## src/rtl/seven_seg_scan_ctrl_if.sv

```systemverilog
// Value handshake and display pins of the seven-segment scan controller.
// The master drives enable/load/value; the slave returns ready and the segment/anode buses.
interface seven_seg_scan_ctrl_if #(
    parameter int NUM_DIGITS = 4
);
    logic                    enable;
    logic                    load;
    logic [4*NUM_DIGITS-1:0] value;
    logic                    ready;
    logic [6:0]              seg;
    logic [NUM_DIGITS-1:0]   an;

    modport master (output enable, load, value, input ready, seg, an);
    modport slave  (input enable, load, value, output ready, seg, an);
endinterface

```

## src/rtl/seven_seg_scan_ctrl.sv

```systemverilog
// Multiplexed BCD seven-segment scanner with a shadow value swapped only at frame boundaries.
// Latency: seg/an registered one cycle after the slot counters; optional SEVEN_SEG_LEADING_ZERO_BLANK_EN.
// Backpressure: ready drops after a capture and rises the cycle after the next frame boundary.
module seven_seg_scan_ctrl #(
    parameter int NUM_DIGITS   = 4,
    parameter int DWELL_CYCLES = 50000,
    parameter int BLANK_CYCLES = 500
) (
    input  logic                clk,
    input  logic                rst_n,
    seven_seg_scan_ctrl_if.slave bus
);
    localparam int CW = $clog2(DWELL_CYCLES);
    localparam int IW = $clog2(NUM_DIGITS);
    localparam logic [CW-1:0] CNT_LAST  = CW'(DWELL_CYCLES - 1);
    localparam logic [CW-1:0] CNT_BLANK = CW'(BLANK_CYCLES);
    localparam logic [IW-1:0] IDX_LAST  = IW'(NUM_DIGITS - 1);

    typedef enum logic {IDLE, SCAN} state_t;

    state_t                      state;
    logic [CW-1:0]               cnt;
    logic [IW-1:0]               idx;
    logic [NUM_DIGITS-1:0][3:0]  shadow;
    logic [NUM_DIGITS-1:0][3:0]  pending;
    logic                        ready;
    logic                        loaded;
    logic [6:0]                  seg;
    logic [NUM_DIGITS-1:0]       an;

    logic                        boundary;
    logic                        hide;
    logic [6:0]                  seg_nxt;
    logic [NUM_DIGITS-1:0]       an_nxt;

    function automatic logic [6:0] decode(input logic [3:0] d);
        case (d)
            4'd0:    decode = 7'b1000000;
            4'd1:    decode = 7'b1111001;
            4'd2:    decode = 7'b0100100;
            4'd3:    decode = 7'b0110000;
            4'd4:    decode = 7'b0011001;
            4'd5:    decode = 7'b0010010;
            4'd6:    decode = 7'b0000010;
            4'd7:    decode = 7'b1111000;
            4'd8:    decode = 7'b0000000;
            4'd9:    decode = 7'b0010000;
            default: decode = 7'b1111111;
        endcase
    endfunction

`ifdef SEVEN_SEG_LEADING_ZERO_BLANK_EN
    // lz[i]: digit i and every digit above it are zero; digit 0 is never suppressed
    logic [NUM_DIGITS-1:0] lz;
    always_comb begin
        logic above;
        above = 1'b1;
        lz    = '0;
        for (int i = NUM_DIGITS - 1; i > 0; i--) begin
            above = above && (shadow[i] == 4'h0);
            lz[i] = above;
        end
    end
`endif

    always_comb begin
        boundary = (state == IDLE) || (idx == IDX_LAST && cnt == CNT_LAST);
        hide     = 1'b0;
`ifdef SEVEN_SEG_LEADING_ZERO_BLANK_EN
        hide     = lz[idx];
`endif
        seg_nxt  = hide ? 7'b1111111 : decode(shadow[idx]);
        an_nxt   = '1;
        if (cnt >= CNT_BLANK && !hide)
            an_nxt[idx] = 1'b0;
    end

    always_ff @(posedge clk) begin
        if (!rst_n) begin
            state   <= IDLE;
            cnt     <= '0;
            idx     <= '0;
            shadow  <= {NUM_DIGITS{4'hF}};
            pending <= {NUM_DIGITS{4'hF}};
            ready   <= 1'b1;
            loaded  <= 1'b0;
            seg     <= 7'b1111111;
            an      <= '1;
        end else begin
            // ready low means pending holds a value captured on an earlier cycle
            if (bus.load && ready) begin
                pending <= bus.value;
                ready   <= 1'b0;
            end else if (!ready && boundary) begin
                shadow  <= pending;
                ready   <= 1'b1;
                loaded  <= 1'b1;
            end

            case (state)
                IDLE: begin
                    cnt <= '0;
                    idx <= '0;
                    if (bus.enable && loaded)
                        state <= SCAN;
                end
                SCAN: begin
                    if (!bus.enable) begin
                        state <= IDLE;
                        cnt   <= '0;
                        idx   <= '0;
                    end else if (cnt == CNT_LAST) begin
                        cnt <= '0;
                        idx <= (idx == IDX_LAST) ? '0 : idx + 1'b1;
                    end else begin
                        cnt <= cnt + 1'b1;
                    end
                end
                default: state <= IDLE;
            endcase

            if (state == SCAN && bus.enable) begin
                seg <= seg_nxt;
                an  <= an_nxt;
            end else begin
                seg <= 7'b1111111;
                an  <= '1;
            end
        end
    end

    assign bus.ready = ready;
    assign bus.seg   = seg;
    assign bus.an    = an;
endmodule

```

## src/flat_wrapper.sv

```systemverilog
// flat-port wrapper written by rule: the top's interface ports become plain ports
module seven_seg_scan_ctrl_flat 
#(
    parameter int NUM_DIGITS   = 4,
    parameter int DWELL_CYCLES = 50000,
    parameter int BLANK_CYCLES = 500
)
  (clk, rst_n, bus_enable, bus_load, bus_value, bus_ready, bus_seg, bus_an);
  seven_seg_scan_ctrl_if #(.NUM_DIGITS(NUM_DIGITS)) bus_i ();
  input  logic clk;
  input  logic rst_n;
  input wire logic [$bits(bus_i.enable)-1:0] bus_enable;
  input wire logic [$bits(bus_i.load)-1:0] bus_load;
  input wire logic [$bits(bus_i.value)-1:0] bus_value;
  output wire logic [$bits(bus_i.ready)-1:0] bus_ready;
  output wire logic [$bits(bus_i.seg)-1:0] bus_seg;
  output wire logic [$bits(bus_i.an)-1:0] bus_an;
  assign bus_i.enable = bus_enable;
  assign bus_i.load = bus_load;
  assign bus_i.value = bus_value;
  assign bus_ready = bus_i.ready;
  assign bus_seg = bus_i.seg;
  assign bus_an = bus_i.an;
  seven_seg_scan_ctrl #(.NUM_DIGITS(NUM_DIGITS), .DWELL_CYCLES(DWELL_CYCLES), .BLANK_CYCLES(BLANK_CYCLES)) u_core (.clk(clk), .rst_n(rst_n), .bus(bus_i));
endmodule
```

## config.mk

```make
export PLATFORM = asap7
export DESIGN_NAME = seven_seg_scan_ctrl_flat
export DESIGN_NICKNAME = d
export VERILOG_FILES = /design/src/rtl/seven_seg_scan_ctrl_if.sv /design/src/rtl/seven_seg_scan_ctrl.sv /design/src/flat_wrapper.sv
export SDC_FILE = /design/constraint.sdc
export NUM_CORES = 1
export LEC_CHECK = 0
export BUFFER_PORTS_ARGS = -buffer_cell BUFx2_ASAP7_75t_R
export CELL_PAD_IN_SITES_DETAIL_PLACEMENT = 1
export CELL_PAD_IN_SITES_GLOBAL_PLACEMENT = 2
export CORE_ASPECT_RATIO = 0.5
export CORE_MARGIN = 3
export CORE_UTILIZATION = 42
export CORNER = BC
export DETAILED_ROUTE_END_ITERATION = 10
export MAX_ROUTING_LAYER = M5
export PLACE_DENSITY = 0.91
export SLEW_MARGIN = 20
export SYNTH_ARGS = -nofsm -noshare
export SYNTH_HDL_FRONTEND = slang
export SYNTH_SLANG_ARGS = --single-unit
```

## constraint.sdc

```tcl
# times in ps, capacitances in fF
create_clock -name clk -period 371 [get_ports clk]
set_input_delay 74.2 -clock clk [delete_from_list [all_inputs] [get_ports clk]]
set_output_delay 74.2 -clock clk [all_outputs]
set_load 0.5 [all_outputs]
```

==> results of run 1 <==
-- report_power, final --
part / total, µW / internal [µW] / switching, µW
Sequential: 272 / 267 / 5.24
Combinational: 35.2 / 16.7 / 18.5
Clock: 178 / 86.6 / 91.5
-- registers in the layout, indices dropped and copies added, names as in the netlist --
name,flops
u_core.bus.ready,1
u_core.bus.an,4
u_core.cnt,16
u_core.loaded,1
u_core.bus.seg,7
u_core.idx,2
u_core.state,1
u_core.shadow,16
u_core.pending,16
-- synth_stat cells (3+ instances only) --
cell type | number | area share
BUFx6f | 6 | 0.020
AND2x2 | 13 | 0.026
OR2x2 | 24 | 0.048
AO211x2 | 3 | 0.016
OR3x1 | 21 | 0.042
DFFHQNx1 | 64 | 0.42
INVx1 | 30 | 0.030
OA211x2 | 13 | 0.034
AND3x1 | 15 | 0.030
AO21x1 | 35 | 0.069
OR4x1 | 5 | 0.012
NOR2x1 | 6 | 0.012
NAND2x1 | 32 | 0.063
XOR2x2 | 5 | 0.018
BUFx2 | 9 | 0.015
AOI21x1 | 7 | 0.018
AND4x1 | 3 | 0.0069
OAI21x1 | 17 | 0.045
AO21x2 | 3 | 0.0069
-- cells in the final DEF, fill, tap and decap left out, drive strengths merged, types with 3 or more instances in the layout --
cell type and count:
AND2 13, AND3 15, AND4 4, AO21 38, AO211 3, AOI21 7
BUF 45, DFFHQN 64, INV 34, NAND2 32, NOR2 8, OA211 13
OAI21 17, OR2 25, OR3 22, OR4 7, XOR2 5
-- final cells by class --
class,instances,area share
clock inverter,2,0.003049
timing repair buffer,31,0.04726
clock buffer,14,0.02957
inverter,32,0.02988
multi-input combinational,221,0.4695
tap,50,0.03049
sequential,64,0.3902
-- how the worst max path moves through the flow --
stage / startpoint / to / slack (ps) / depth (start not counted)
after global routing: u_core.cnt[10] / u_core.loaded / 126 / 5
after CTS: u_core.cnt[10] / u_core.loaded / 135 / 5
after detailed placement: bus_load / u_core.pending[12] / 134 / 4
after global placement: bus_load / u_core.pending[9] / 138 / 4
after floorplan: bus_enable / u_core.cnt[10] / 159 / 7
final: u_core.idx[0] / u_core.shadow[1] / 137 / 4
-- logic make-up after synthesis --
kind of cell / after synthesis / share of synthesized area
buf+inv: 48 / 0.06931
simple gates: 130 / 0.2743
flops: 64 / 0.4224
compound gates: 85 / 0.2122
xor+xnor: 6 / 0.02178
-- per-layer routing --
metal	vias to the layer above	part of all wire	GRT usage
M1	1180	-	-
M2	1468	0.44	0.08217
M3	75	0.43	0.06640
M4	24	0.095	0.02551
M5	0	0.034	0.01303
M6	0	0	-
M7	-	0	-
-- metrics by stage --
stage / power, µW / worst slack, ps
after floorplan: 309.7 / 159.2
after global placement: 315.6 / 138.4
after detailed placement: 316.8 / 133.7
after CTS: 487.5 / 134.6
after global routing: 497.7 / 125.8
final: 485.2 / 137.1
==> results.md, run 1 <==
* Number of synthesized register bits at 64
* Clock Pin Slew Worst Setup and Hold Paths at 16 ps
* Fraction of layout cells with a size suffix above 1 at 0.3324
* Status: finished clean
* Actual slew at the worst max-slew pin at 200.0 ps
* Distinct cells, synth at 35
* Detailed placement HPWL at 635.5 µm
* Die Wd at 20.50 µm
* WL M4 at 78 µm
* Die H at 13.25 µm
* Total Wirelength at 822 µm
* First-pass GRT wire length at 1341 µm
* Avg WL per Cell at 1.986 µm
* Hold buffer count at cts at 0
* Worst Hold Depth at 1
* Port buffer count at 31
* LEAKAGE at 0.03055 µW
* Crit Path Max Fanout at 28
* PwrDens at 10150 mW/mm²
* All-Layer GR Usage at 0.04947
* CP Buf/Inv Count at 0
* Fill cell count at 649
* Clk Latency, worst-skew pair at 47 ps
* Worst EP required at 407 ps
* Effective utilization at floorplan at 0.4522
* Worst stage delay on the critical path at 84 ps
* Num rows at 25
* Cts bufs inserted at 9
* Vias in the first global route at 2727
* Asr flop ratio synth at 0
* Hold endpoint: u_core.state
* Slowest stage cell, crit path: DFFHQNx1
* Syn nets at 353
* Post-Syn Area at 44.18 µm²
* WHS at 39.27 ps
* Setup Buffers After CTS at 0
* Pre-Repair DR Iteration Count at 3
* Slew Limit Fails at 0
* Count of final setup violators at 0
* CP Cell Sequence: NOR2x1 > AND5x2 > OA211x2 > AOI21x1
* GPL Wtd Cong at 0.5682
* Seq. cell area at 18.66 µm²
* Cell family with most CP delay: flip-flops
* CTS tree: built
* Critical Path Source Type: flip-flop
* Achievable clock frequency at 4.275 GHz
* Multi-input gate area at 22.45 µm²
* Dpl cells at 398
* Total die area at 271.7 µm²
* CTS Sinks at 64
* Placement Cell Area at 46.26 µm²
* M2 WL at 361 µm
* Post-route cell area at 47.82 µm²
* Post-route setup TNS at 0 ps
* Via count at 2747
* Core Box Area at 97.69 µm²
* Setup CP Type: flip-flop to flip-flop
* Clock Skew at 3.519 ps
* Setup crit end kind: flip-flop
* Ys flop type: DFFHQNx1
* Final ANT Viol Nets at 0
* Detailed router's first-iteration violation count at 87
* Hold path start: u_core.loaded
* Overflow after GRT at 0
* Post-route DRC at 0
* Final Util at 0.4896
* Reg2Reg Launch Point: u_core.idx[0]
* Layout Cells excl Fill at 414
* Synth-to-Final Area Change at 8.252%
* Via/cell ratio at 6.635
* Fin crit period at 233.9 ps
* Register area share after synthesis at 0.4224
* WP data arrival at 270 ps
* Max clock buf depth at 2
* Endpoints failing hold at 0
* H-Tree Depth at 3
* Peak supply drop at 2.065 mV
* Worst Reg-to-Reg Cells at 4
* RSZ-0062 raised after global routing: false
* Antenna Cells at 0
* Min-Delay Path Class: flip-flop to flip-flop
* Worst R2R End: u_core.shadow[1]
* Yosys Warn Count at 1
* Rel. slew slack at 0.3749
* Syn Area/Cell at 0.1327 µm²
* Fin nets at 379
* Resized cells post-CTS at 0
* Pin count of the biggest net entering global routing at 34
* Number of I/O pins at 32
* Max cap viols at 0
* M3 WL at 355 µm
* Reg-to-reg slack, setup at 137 ps
* Synthesized instance count at 333
* Root buf cell: BUFx4
* Final period util at 0.6304
Note: power is estimated with default switching activity, not from simulation.
==> run 2: changes to the inputs <==
--- a/config.mk
+++ b/config.mk
@@ -10,11 +10,11 @@
 export CELL_PAD_IN_SITES_GLOBAL_PLACEMENT = 2
 export CORE_ASPECT_RATIO = 0.5
 export CORE_MARGIN = 3
-export CORE_UTILIZATION = 42
+export CORE_UTILIZATION = 36
 export CORNER = BC
 export DETAILED_ROUTE_END_ITERATION = 10
 export MAX_ROUTING_LAYER = M5
-export PLACE_DENSITY = 0.91
+export PLACE_DENSITY = 0.84
 export SLEW_MARGIN = 20
 export SYNTH_ARGS = -nofsm -noshare
 export SYNTH_HDL_FRONTEND = slang
==> constraint.sdc (replaced) <==
# times in ps, capacitances in fF
create_clock -name clk -period 200 [get_ports clk]
set_input_delay 40 -clock clk [delete_from_list [all_inputs] [get_ports clk]]
set_output_delay 40 -clock clk [all_outputs]
set_load 0.5 [all_outputs]
==> run 2 against run 1 <==
- register-to-register slack worse by 130 ps
- combinational power increased by 96%
- utilization is 4.7 points lower
- global-route usage decreased by 0.29 points
- die area grew 10%
- critical path depth rose by 1
- non-clock buffer count rose by 34
- clock skew is 0.40 ps lower
- sequential power up 85%
- critical endpoint is now u_core.cnt[12]
- largest power group is now clock
==> results.md, run 2 (synthesis results as in run 1) <==
* Status: finished clean
* Fin nets at 413 (+9.0%)
* Port buffer count at 31 (unchanged)
* WP data arrival at 233 ps (-37 ps)
* Max clock buf depth at 2 (unchanged)
* LEAKAGE at 0.03662 µW (+20%)
* CTS Sinks at 64 (unchanged)
* Count of final setup violators at 0 (unchanged)
* GPL Wtd Cong at 0.5780 (+1.7%)
* All-Layer GR Usage at 0.04661 (-0.002866)
* M3 WL at 384 µm (+8.2%)
* Slew Limit Fails at 0 (unchanged)
* Cts bufs inserted at 9 (unchanged)
* Num rows at 28 (+12%)
* CTS tree: built
* Clock Skew at 3.122 ps (-0.3973 ps)
* Top Registers: u_core.cnt: 16 flops, u_core.pending: 16 flops, u_core.shadow: 16 flops
* Min-Delay Path Class: input pin to flip-flop
* PwrDens at 20850 mW/mm² (+110%)
* DP Worst Slack at 3.742 ps (-130.0 ps)
* Resized cells post-CTS at 0 (unchanged)
* Setup crit end kind: flip-flop
* Crit Path Max Fanout at 5 (-82%)
* Final ANT Viol Nets at 0 (unchanged)
* Setup CP Type: flip-flop to flip-flop
* Worst setup margin at 5.781 ps (-131.3 ps)
* CP Buf/Inv Count at 0 (unchanged)
* Total Wirelength at 854 µm (+3.9%)
* RSZ-0062 raised after global routing: false
* M2 WL at 360 µm (-0.28%)
* Overflow after GRT at 0 (unchanged)
* Post-route setup TNS at 0 ps (unchanged)
* Total die area at 299.7 µm² (+10%)
* Hold buffer count at cts at 0 (unchanged)
* Synth-to-Final Area Change at 18.25%
* CP Cell Sequence: OR5x1 > OR3x2 > OR3x1 > XOR2x2 > AND3x1
* Root buf cell: BUFx4
* WL M4 at 82 µm (+5.1%)
* Actual slew at the worst max-slew pin at 52.42 ps (-147.6 ps)
* Avg WL per Cell at 1.881 µm (-5.3%)
* H-Tree Depth at 3 (unchanged)
* Final period util at 0.9711 (+0.3407)
* Achievable clock frequency at 5.149 GHz (+20%)
* Rel. slew slack at 0.8362 (+0.4613)
* Fraction of layout cells with a size suffix above 1 at 0.3945 (+0.06205)
* Worst stage delay on the critical path at 43 ps (-41 ps)
* Pre-Repair DR Iteration Count at 4 (+1)
* Slowest stage cell, crit path: DFFHQNx1
* Core Box Area at 118.0 µm² (+21%)
* Antenna Cells at 0 (unchanged)
* Dpl cells at 438 (+10%)
* Setup Buffers After CTS at 0 (unchanged)
* First-pass GRT wire length at 1413 µm (+5.4%)
* Detailed placement HPWL at 667.4 µm (+5.0%)
* Most common cell after layout, fill and taps aside: DFFHQNx1
* Via/cell ratio at 6.335 (-4.5%)
* Clock Pin Slew Worst Setup and Hold Paths at 17 ps (about the same)
* Layout Cells excl Fill at 454 (+9.7%)
* Post-route cell area at 52.24 µm² (+9.2%)
* Clk Latency, worst-skew pair at 47 ps (about the same)
* Effective utilization at floorplan at 0.3744 (-0.07779)
* Number of I/O pins at 32 (unchanged)
* Highest-count cells in the layout ignoring fill and taps: DFFHQNx1, AO21x1, NAND2x1
* Cell family with most CP delay: simple AND/OR/NAND/NOR gates
* Detailed router's first-iteration violation count at 63 (-28%)
* Critical Path Source Type: flip-flop
* Peak supply drop at 4.537 mV (+120%)
* Fin crit period at 194.2 ps (-39.67 ps)
* Via count at 2876 (+4.7%)
* Max cap viols at 0 (unchanged)
* Die Wd at 21.67 µm (+5.7%)
* Die H at 13.83 µm (+4.4%)
* Worst EP required at 239 ps (-168 ps)
* Placement Cell Area at 49.66 µm² (+7.3%)
* Post-route DRC at 0 (unchanged)
* Vias in the first global route at 2850 (+4.5%)
* Pin count of the biggest net entering global routing at 34 (unchanged)
* Endpoints failing hold at 0 (unchanged)
==> run 2: changes by cell type in the layout (fill, tap and decap cells not counted), moves of 2 or more <==
cell,delta
BUFx12,+2
BUFx6f,+4
BUFx24,+2
BUFx2,-2
BUFx3,+30
==> run 2: power by group <==
part	total (µW)	internal (µW)	switching [µW]
clock network	517	333	184
registers	504	494	9.25
logic	68.9	34.0	34.9
==> run 2: final timing paths <==
check	start	to	slack, ps	depth (start not counted)
max	u_core.cnt[1]	u_core.cnt[12]	6	5
min	rst_n	u_core.state	6	3
max reg2reg	u_core.cnt[1]	u_core.cnt[12]	6	5
min reg2reg	u_core.loaded	u_core.state	38	1
==> run 2: final cells by class <==
cell class              count  area (µm²)
repair buffers             65       5.468
clock buffers              15       2.493
well taps                  56       1.633
flip-flops and latches     64       18.68
clock inverters             1     0.07290
fillers                   733       65.74
inverters                  32       1.429
multi-input cells         221       22.47
==> run 2: worst register-to-register path, delay by kind of cell (launching register included) <==
family / cells / stage delay (ps)
and+or+nand+nor: 4 / 118
xor gates and xnor gates: 1 / 26
DFF: 1 / 43
==> run 2: through the flow <==
| step | hold slack, ps | total power, µW | utilization |
|---|---|---|---|
| after global placement | 38.14 | 590.0 | 0.4209 |
| final | 6.309 | 1089 | 0.4428 |
| after floorplan | 36.96 | 574.5 | - |
| after global routing | 4.660 | 1114 | 0.4428 |
| after detailed placement | 38.72 | 590.9 | 0.4209 |
| after CTS | 5.278 | 1095 | 0.4427 |
==> run 2: metal layers <==
metal,vias to the layer above,share of wire,track usage
M1,1248,-,-
M2,1517,0.42,0.07475
M4,22,0.096,0.02385
M6,0,0,-
M5,0,0.030,0.01272
M7,-,0,-
M3,89,0.45,0.06454
==> run 3: changes to the inputs <==
--- a/config.mk
+++ b/config.mk
@@ -9,7 +9,7 @@
 export CELL_PAD_IN_SITES_DETAIL_PLACEMENT = 1
 export CELL_PAD_IN_SITES_GLOBAL_PLACEMENT = 2
 export CORE_ASPECT_RATIO = 0.5
-export CORE_MARGIN = 3
+export CORE_MARGIN = 0.5
 export CORE_UTILIZATION = 36
 export CORNER = BC
 export DETAILED_ROUTE_END_ITERATION = 10
==> constraint.sdc (replaced) <==
# times in ps, capacitances in fF
create_clock -name clk -period 200 [get_ports clk]
set_input_delay 10 -clock clk [delete_from_list [all_inputs] [get_ports clk]]
set_output_delay 10 -clock clk [all_outputs]
set_load 0.5 [all_outputs]
==> run 3 against run 2 <==
- final cell count is 5.3% higher
- worst hold slack worse by 3.5 ps
- non-clock buffer count is 24 higher
- sequential power hardly changed
- clock-buffer cell count is 1 lower
- sequential cell count stayed put
- critical path depth stayed put
- sequential share of layout area is 1.1 points lower
- worst setup slack worse by 2.6 ps
- global-route usage is 4.3 points higher
- highest routed layer unchanged
==> results.md, run 3 (synthesis results as in run 1) <==
* Pin count of the biggest net entering global routing at 34 (unchanged)
* Post-route setup TNS at 0 ps (unchanged)
* Overflow after GRT at 0 (unchanged)
* Clock Power Share at 0.451 (-0.023)
* Detailed placement HPWL at 580.2 µm (-13%)
* Endpoints failing hold at 0 (unchanged)
* RSZ-0062 raised after global routing: false
* Status: finished clean
* Core Box Area at 118.0 µm² (unchanged)
* Detailed router's first-iteration violation count at 55 (-13%)
* Die H at 8.833 µm (-36%)
* Achievable clock frequency at 5.081 GHz (-1.3%)
* Most common cell after layout, fill and taps aside: DFFHQNx1
* Total Wirelength at 766 µm (-10%)
* Post-route DRC at 0 (unchanged)
* Power share of the sequential group at 0.476 (+0.014)
* Worst stage delay on the critical path at 43 ps (about the same)
* PwrDens at 19680 mW/mm² (-5.6%)
* GPL Wtd Cong at 0.6133 (+6.1%)
* Peak supply drop at 4.458 mV (-1.7%)
* WHS at 2.785 ps (-3.524 ps)
* CP Cell Sequence: OR5x1 > OR3x1 > OR3x1 > XOR2x2 > AND3x1
* Avg WL per Cell at 1.603 µm (-15%)
* Levels on crit path at 5 (unchanged)
* Final period util at 0.9840 (+0.01290)
* Power Internal at 831.6 µW (-3.4%)
* P_sw at 227.5 µW (-0.21%)
* All-Layer GR Usage at 0.08937 (+0.04277)
* Cell family with most CP delay: simple AND/OR/NAND/NOR gates
* Effective utilization at floorplan at 0.3744 (unchanged)
* Pre-Repair DR Iteration Count at 3 (-1)
* Clock Skew at 3.322 ps (+0.1998 ps)
* Min-Delay Path Class: input pin to flip-flop
* Clock Pin Slew Worst Setup and Hold Paths at 17 ps (about the same)
* Crit path top cell by count: OR3x1
* Max cap viols at 0 (unchanged)
* Number of I/O pins at 32 (unchanged)
* Top Registers: u_core.cnt: 16 flops, u_core.pending: 16 flops, u_core.shadow: 16 flops
* CTS tree: built
* Root buf cell: BUFx4
* Count of final setup violators at 0 (unchanged)
* Final Util at 0.4563 (+0.01347)
* Slew Limit Fails at 0 (unchanged)
* CTS Sinks at 64 (unchanged)
* H-Tree Depth at 3 (unchanged)
* Total die area at 147.2 µm² (-51%)
* Final ANT Viol Nets at 0 (unchanged)
* Vias in the first global route at 2945 (+3.3%)
* Actual slew at the worst max-slew pin at 55.88 ps (+3.460 ps)
* Fin nets at 437 (+5.8%)
* Fin crit period at 196.8 ps (+2.579 ps)
* Port buffer count at 31 (unchanged)
* Critical Path Source Type: flip-flop
* Highest-count cells in the layout ignoring fill and taps: DFFHQNx1, BUFx2, AO21x1
* Crit Path Max Fanout at 4 (-1)
* Die Wd at 16.67 µm (-23%)
* Max clock buf depth at 2 (unchanged)
* Clk Latency, worst-skew pair at 46 ps (about the same)
* Worst EP required at 237 ps (-2 ps)
* First-pass GRT wire length at 1310 µm (-7.3%)
* Via count at 2994 (+4.1%)
* Fill cell count at 769 (+4.9%)
* Gate power share at 0.073 (+0.010)
* DP Worst Slack at 3.021 ps (-0.7211 ps)
* Power after layout at 1059 µW (-2.8%)
* Fraction of layout cells with a size suffix above 1 at 0.4265 (+0.03207)
* Setup crit end kind: flip-flop
* WP data arrival at 234 ps (about the same)
* Synth-to-Final Area Change at 21.85%
* Antenna Cells at 0 (unchanged)
* Resized cells post-CTS at 0 (unchanged)
* Via/cell ratio at 6.264 (-1.1%)
* Sw Ratio at 0.2148 (+0.005494)
* LEAKAGE at 0.03770 µW (+3.0%)
* Num rows at 28 (unchanged)
* Worst Reg-to-Reg Cells at 5 (unchanged)
* Cts bufs inserted at 9 (unchanged)
* Rel. slew slack at 0.8254 (-0.01081)
* CP Buf/Inv Count at 0 (unchanged)
* Slowest stage cell, crit path: DFFHQNx1
* Worst Hold Depth at 4 (+1)
* Worst setup margin at 3.201 ps (-2.579 ps)
* Setup CP Type: flip-flop to flip-flop
==> run 3: path summary, 6_finish.rpt <==
kind | from | slack [ps] | to
setup / recovery | u_core.cnt[2] | 3 | u_core.cnt[12]
setup reg to reg | u_core.cnt[2] | 3 | u_core.cnt[12]
hold reg to reg | u_core.loaded | 39 | u_core.state
hold / removal | bus_value[5] | 3 | u_core.pending[5]
==> run 3: layout make-up <==
cell class                      count  area, µm²  share of cell area
Inverter                           32      1.429             0.02654
Sequential cell                    64      18.68              0.3470
Clock buffer                       14      2.216             0.04117
Tap cell                           56      1.633             0.03034
Clock inverter                      2     0.1458            0.002709
Multi-Input combinational cell    221      22.45              0.4171
Timing Repair Buffer               89      7.275              0.1352
==> run 3: worst register-to-register path, delay by kind of cell, from the launching register on <==
family / cells / stage delay, ps
xor+xnor: 1 / 27
flops: 1 / 43
simple gates: 4 / 118
==> run 3: power groups by stage <==
| stage | combinational (µW) | clock [µW] | sequential, µW |
|---|---|---|---|
| after floorplan | 54.0 | 0 | 521 |
| after global placement | 66.9 | 0 | 522 |
| after detailed placement | 68.0 | 0 | 522 |
| after CTS | 77.5 | 483 | 504 |
| after global routing | 81.7 | 498 | 504 |
| final | 77.7 | 477 | 504 |
==> run 3: timing repair <==
action | in CTS | in global routing
hold buffers | 22 | 2
endpoints found under the hold margin | 24 | 2
endpoints found under the setup margin | 0 | 1
setup buffers | 0 | 1
==> run 3: metrics by stage <==
step / instance area [µm²] / std cells
finish: 53.83 / 478
global route: 53.83 / 478
CTS: 53.60 / 475
detailed placement: 49.63 / 437
global placement: 49.63 / 437
floorplan: 44.19 / 333
==> run 3: per-layer routing <==
metal / share of wire / vias up / wire length [µm] / global-route usage
M7: 0 / - / 0 / -
M6: 0 / 0 / 0 / -
M5: 0.023 / 0 / 18 / 0.02088
M4: 0.047 / 21 / 36 / 0.02676
M3: 0.48 / 84 / 368 / 0.1348
M2: 0.45 / 1593 / 342 / 0.1534
M1: - / 1296 / - / -
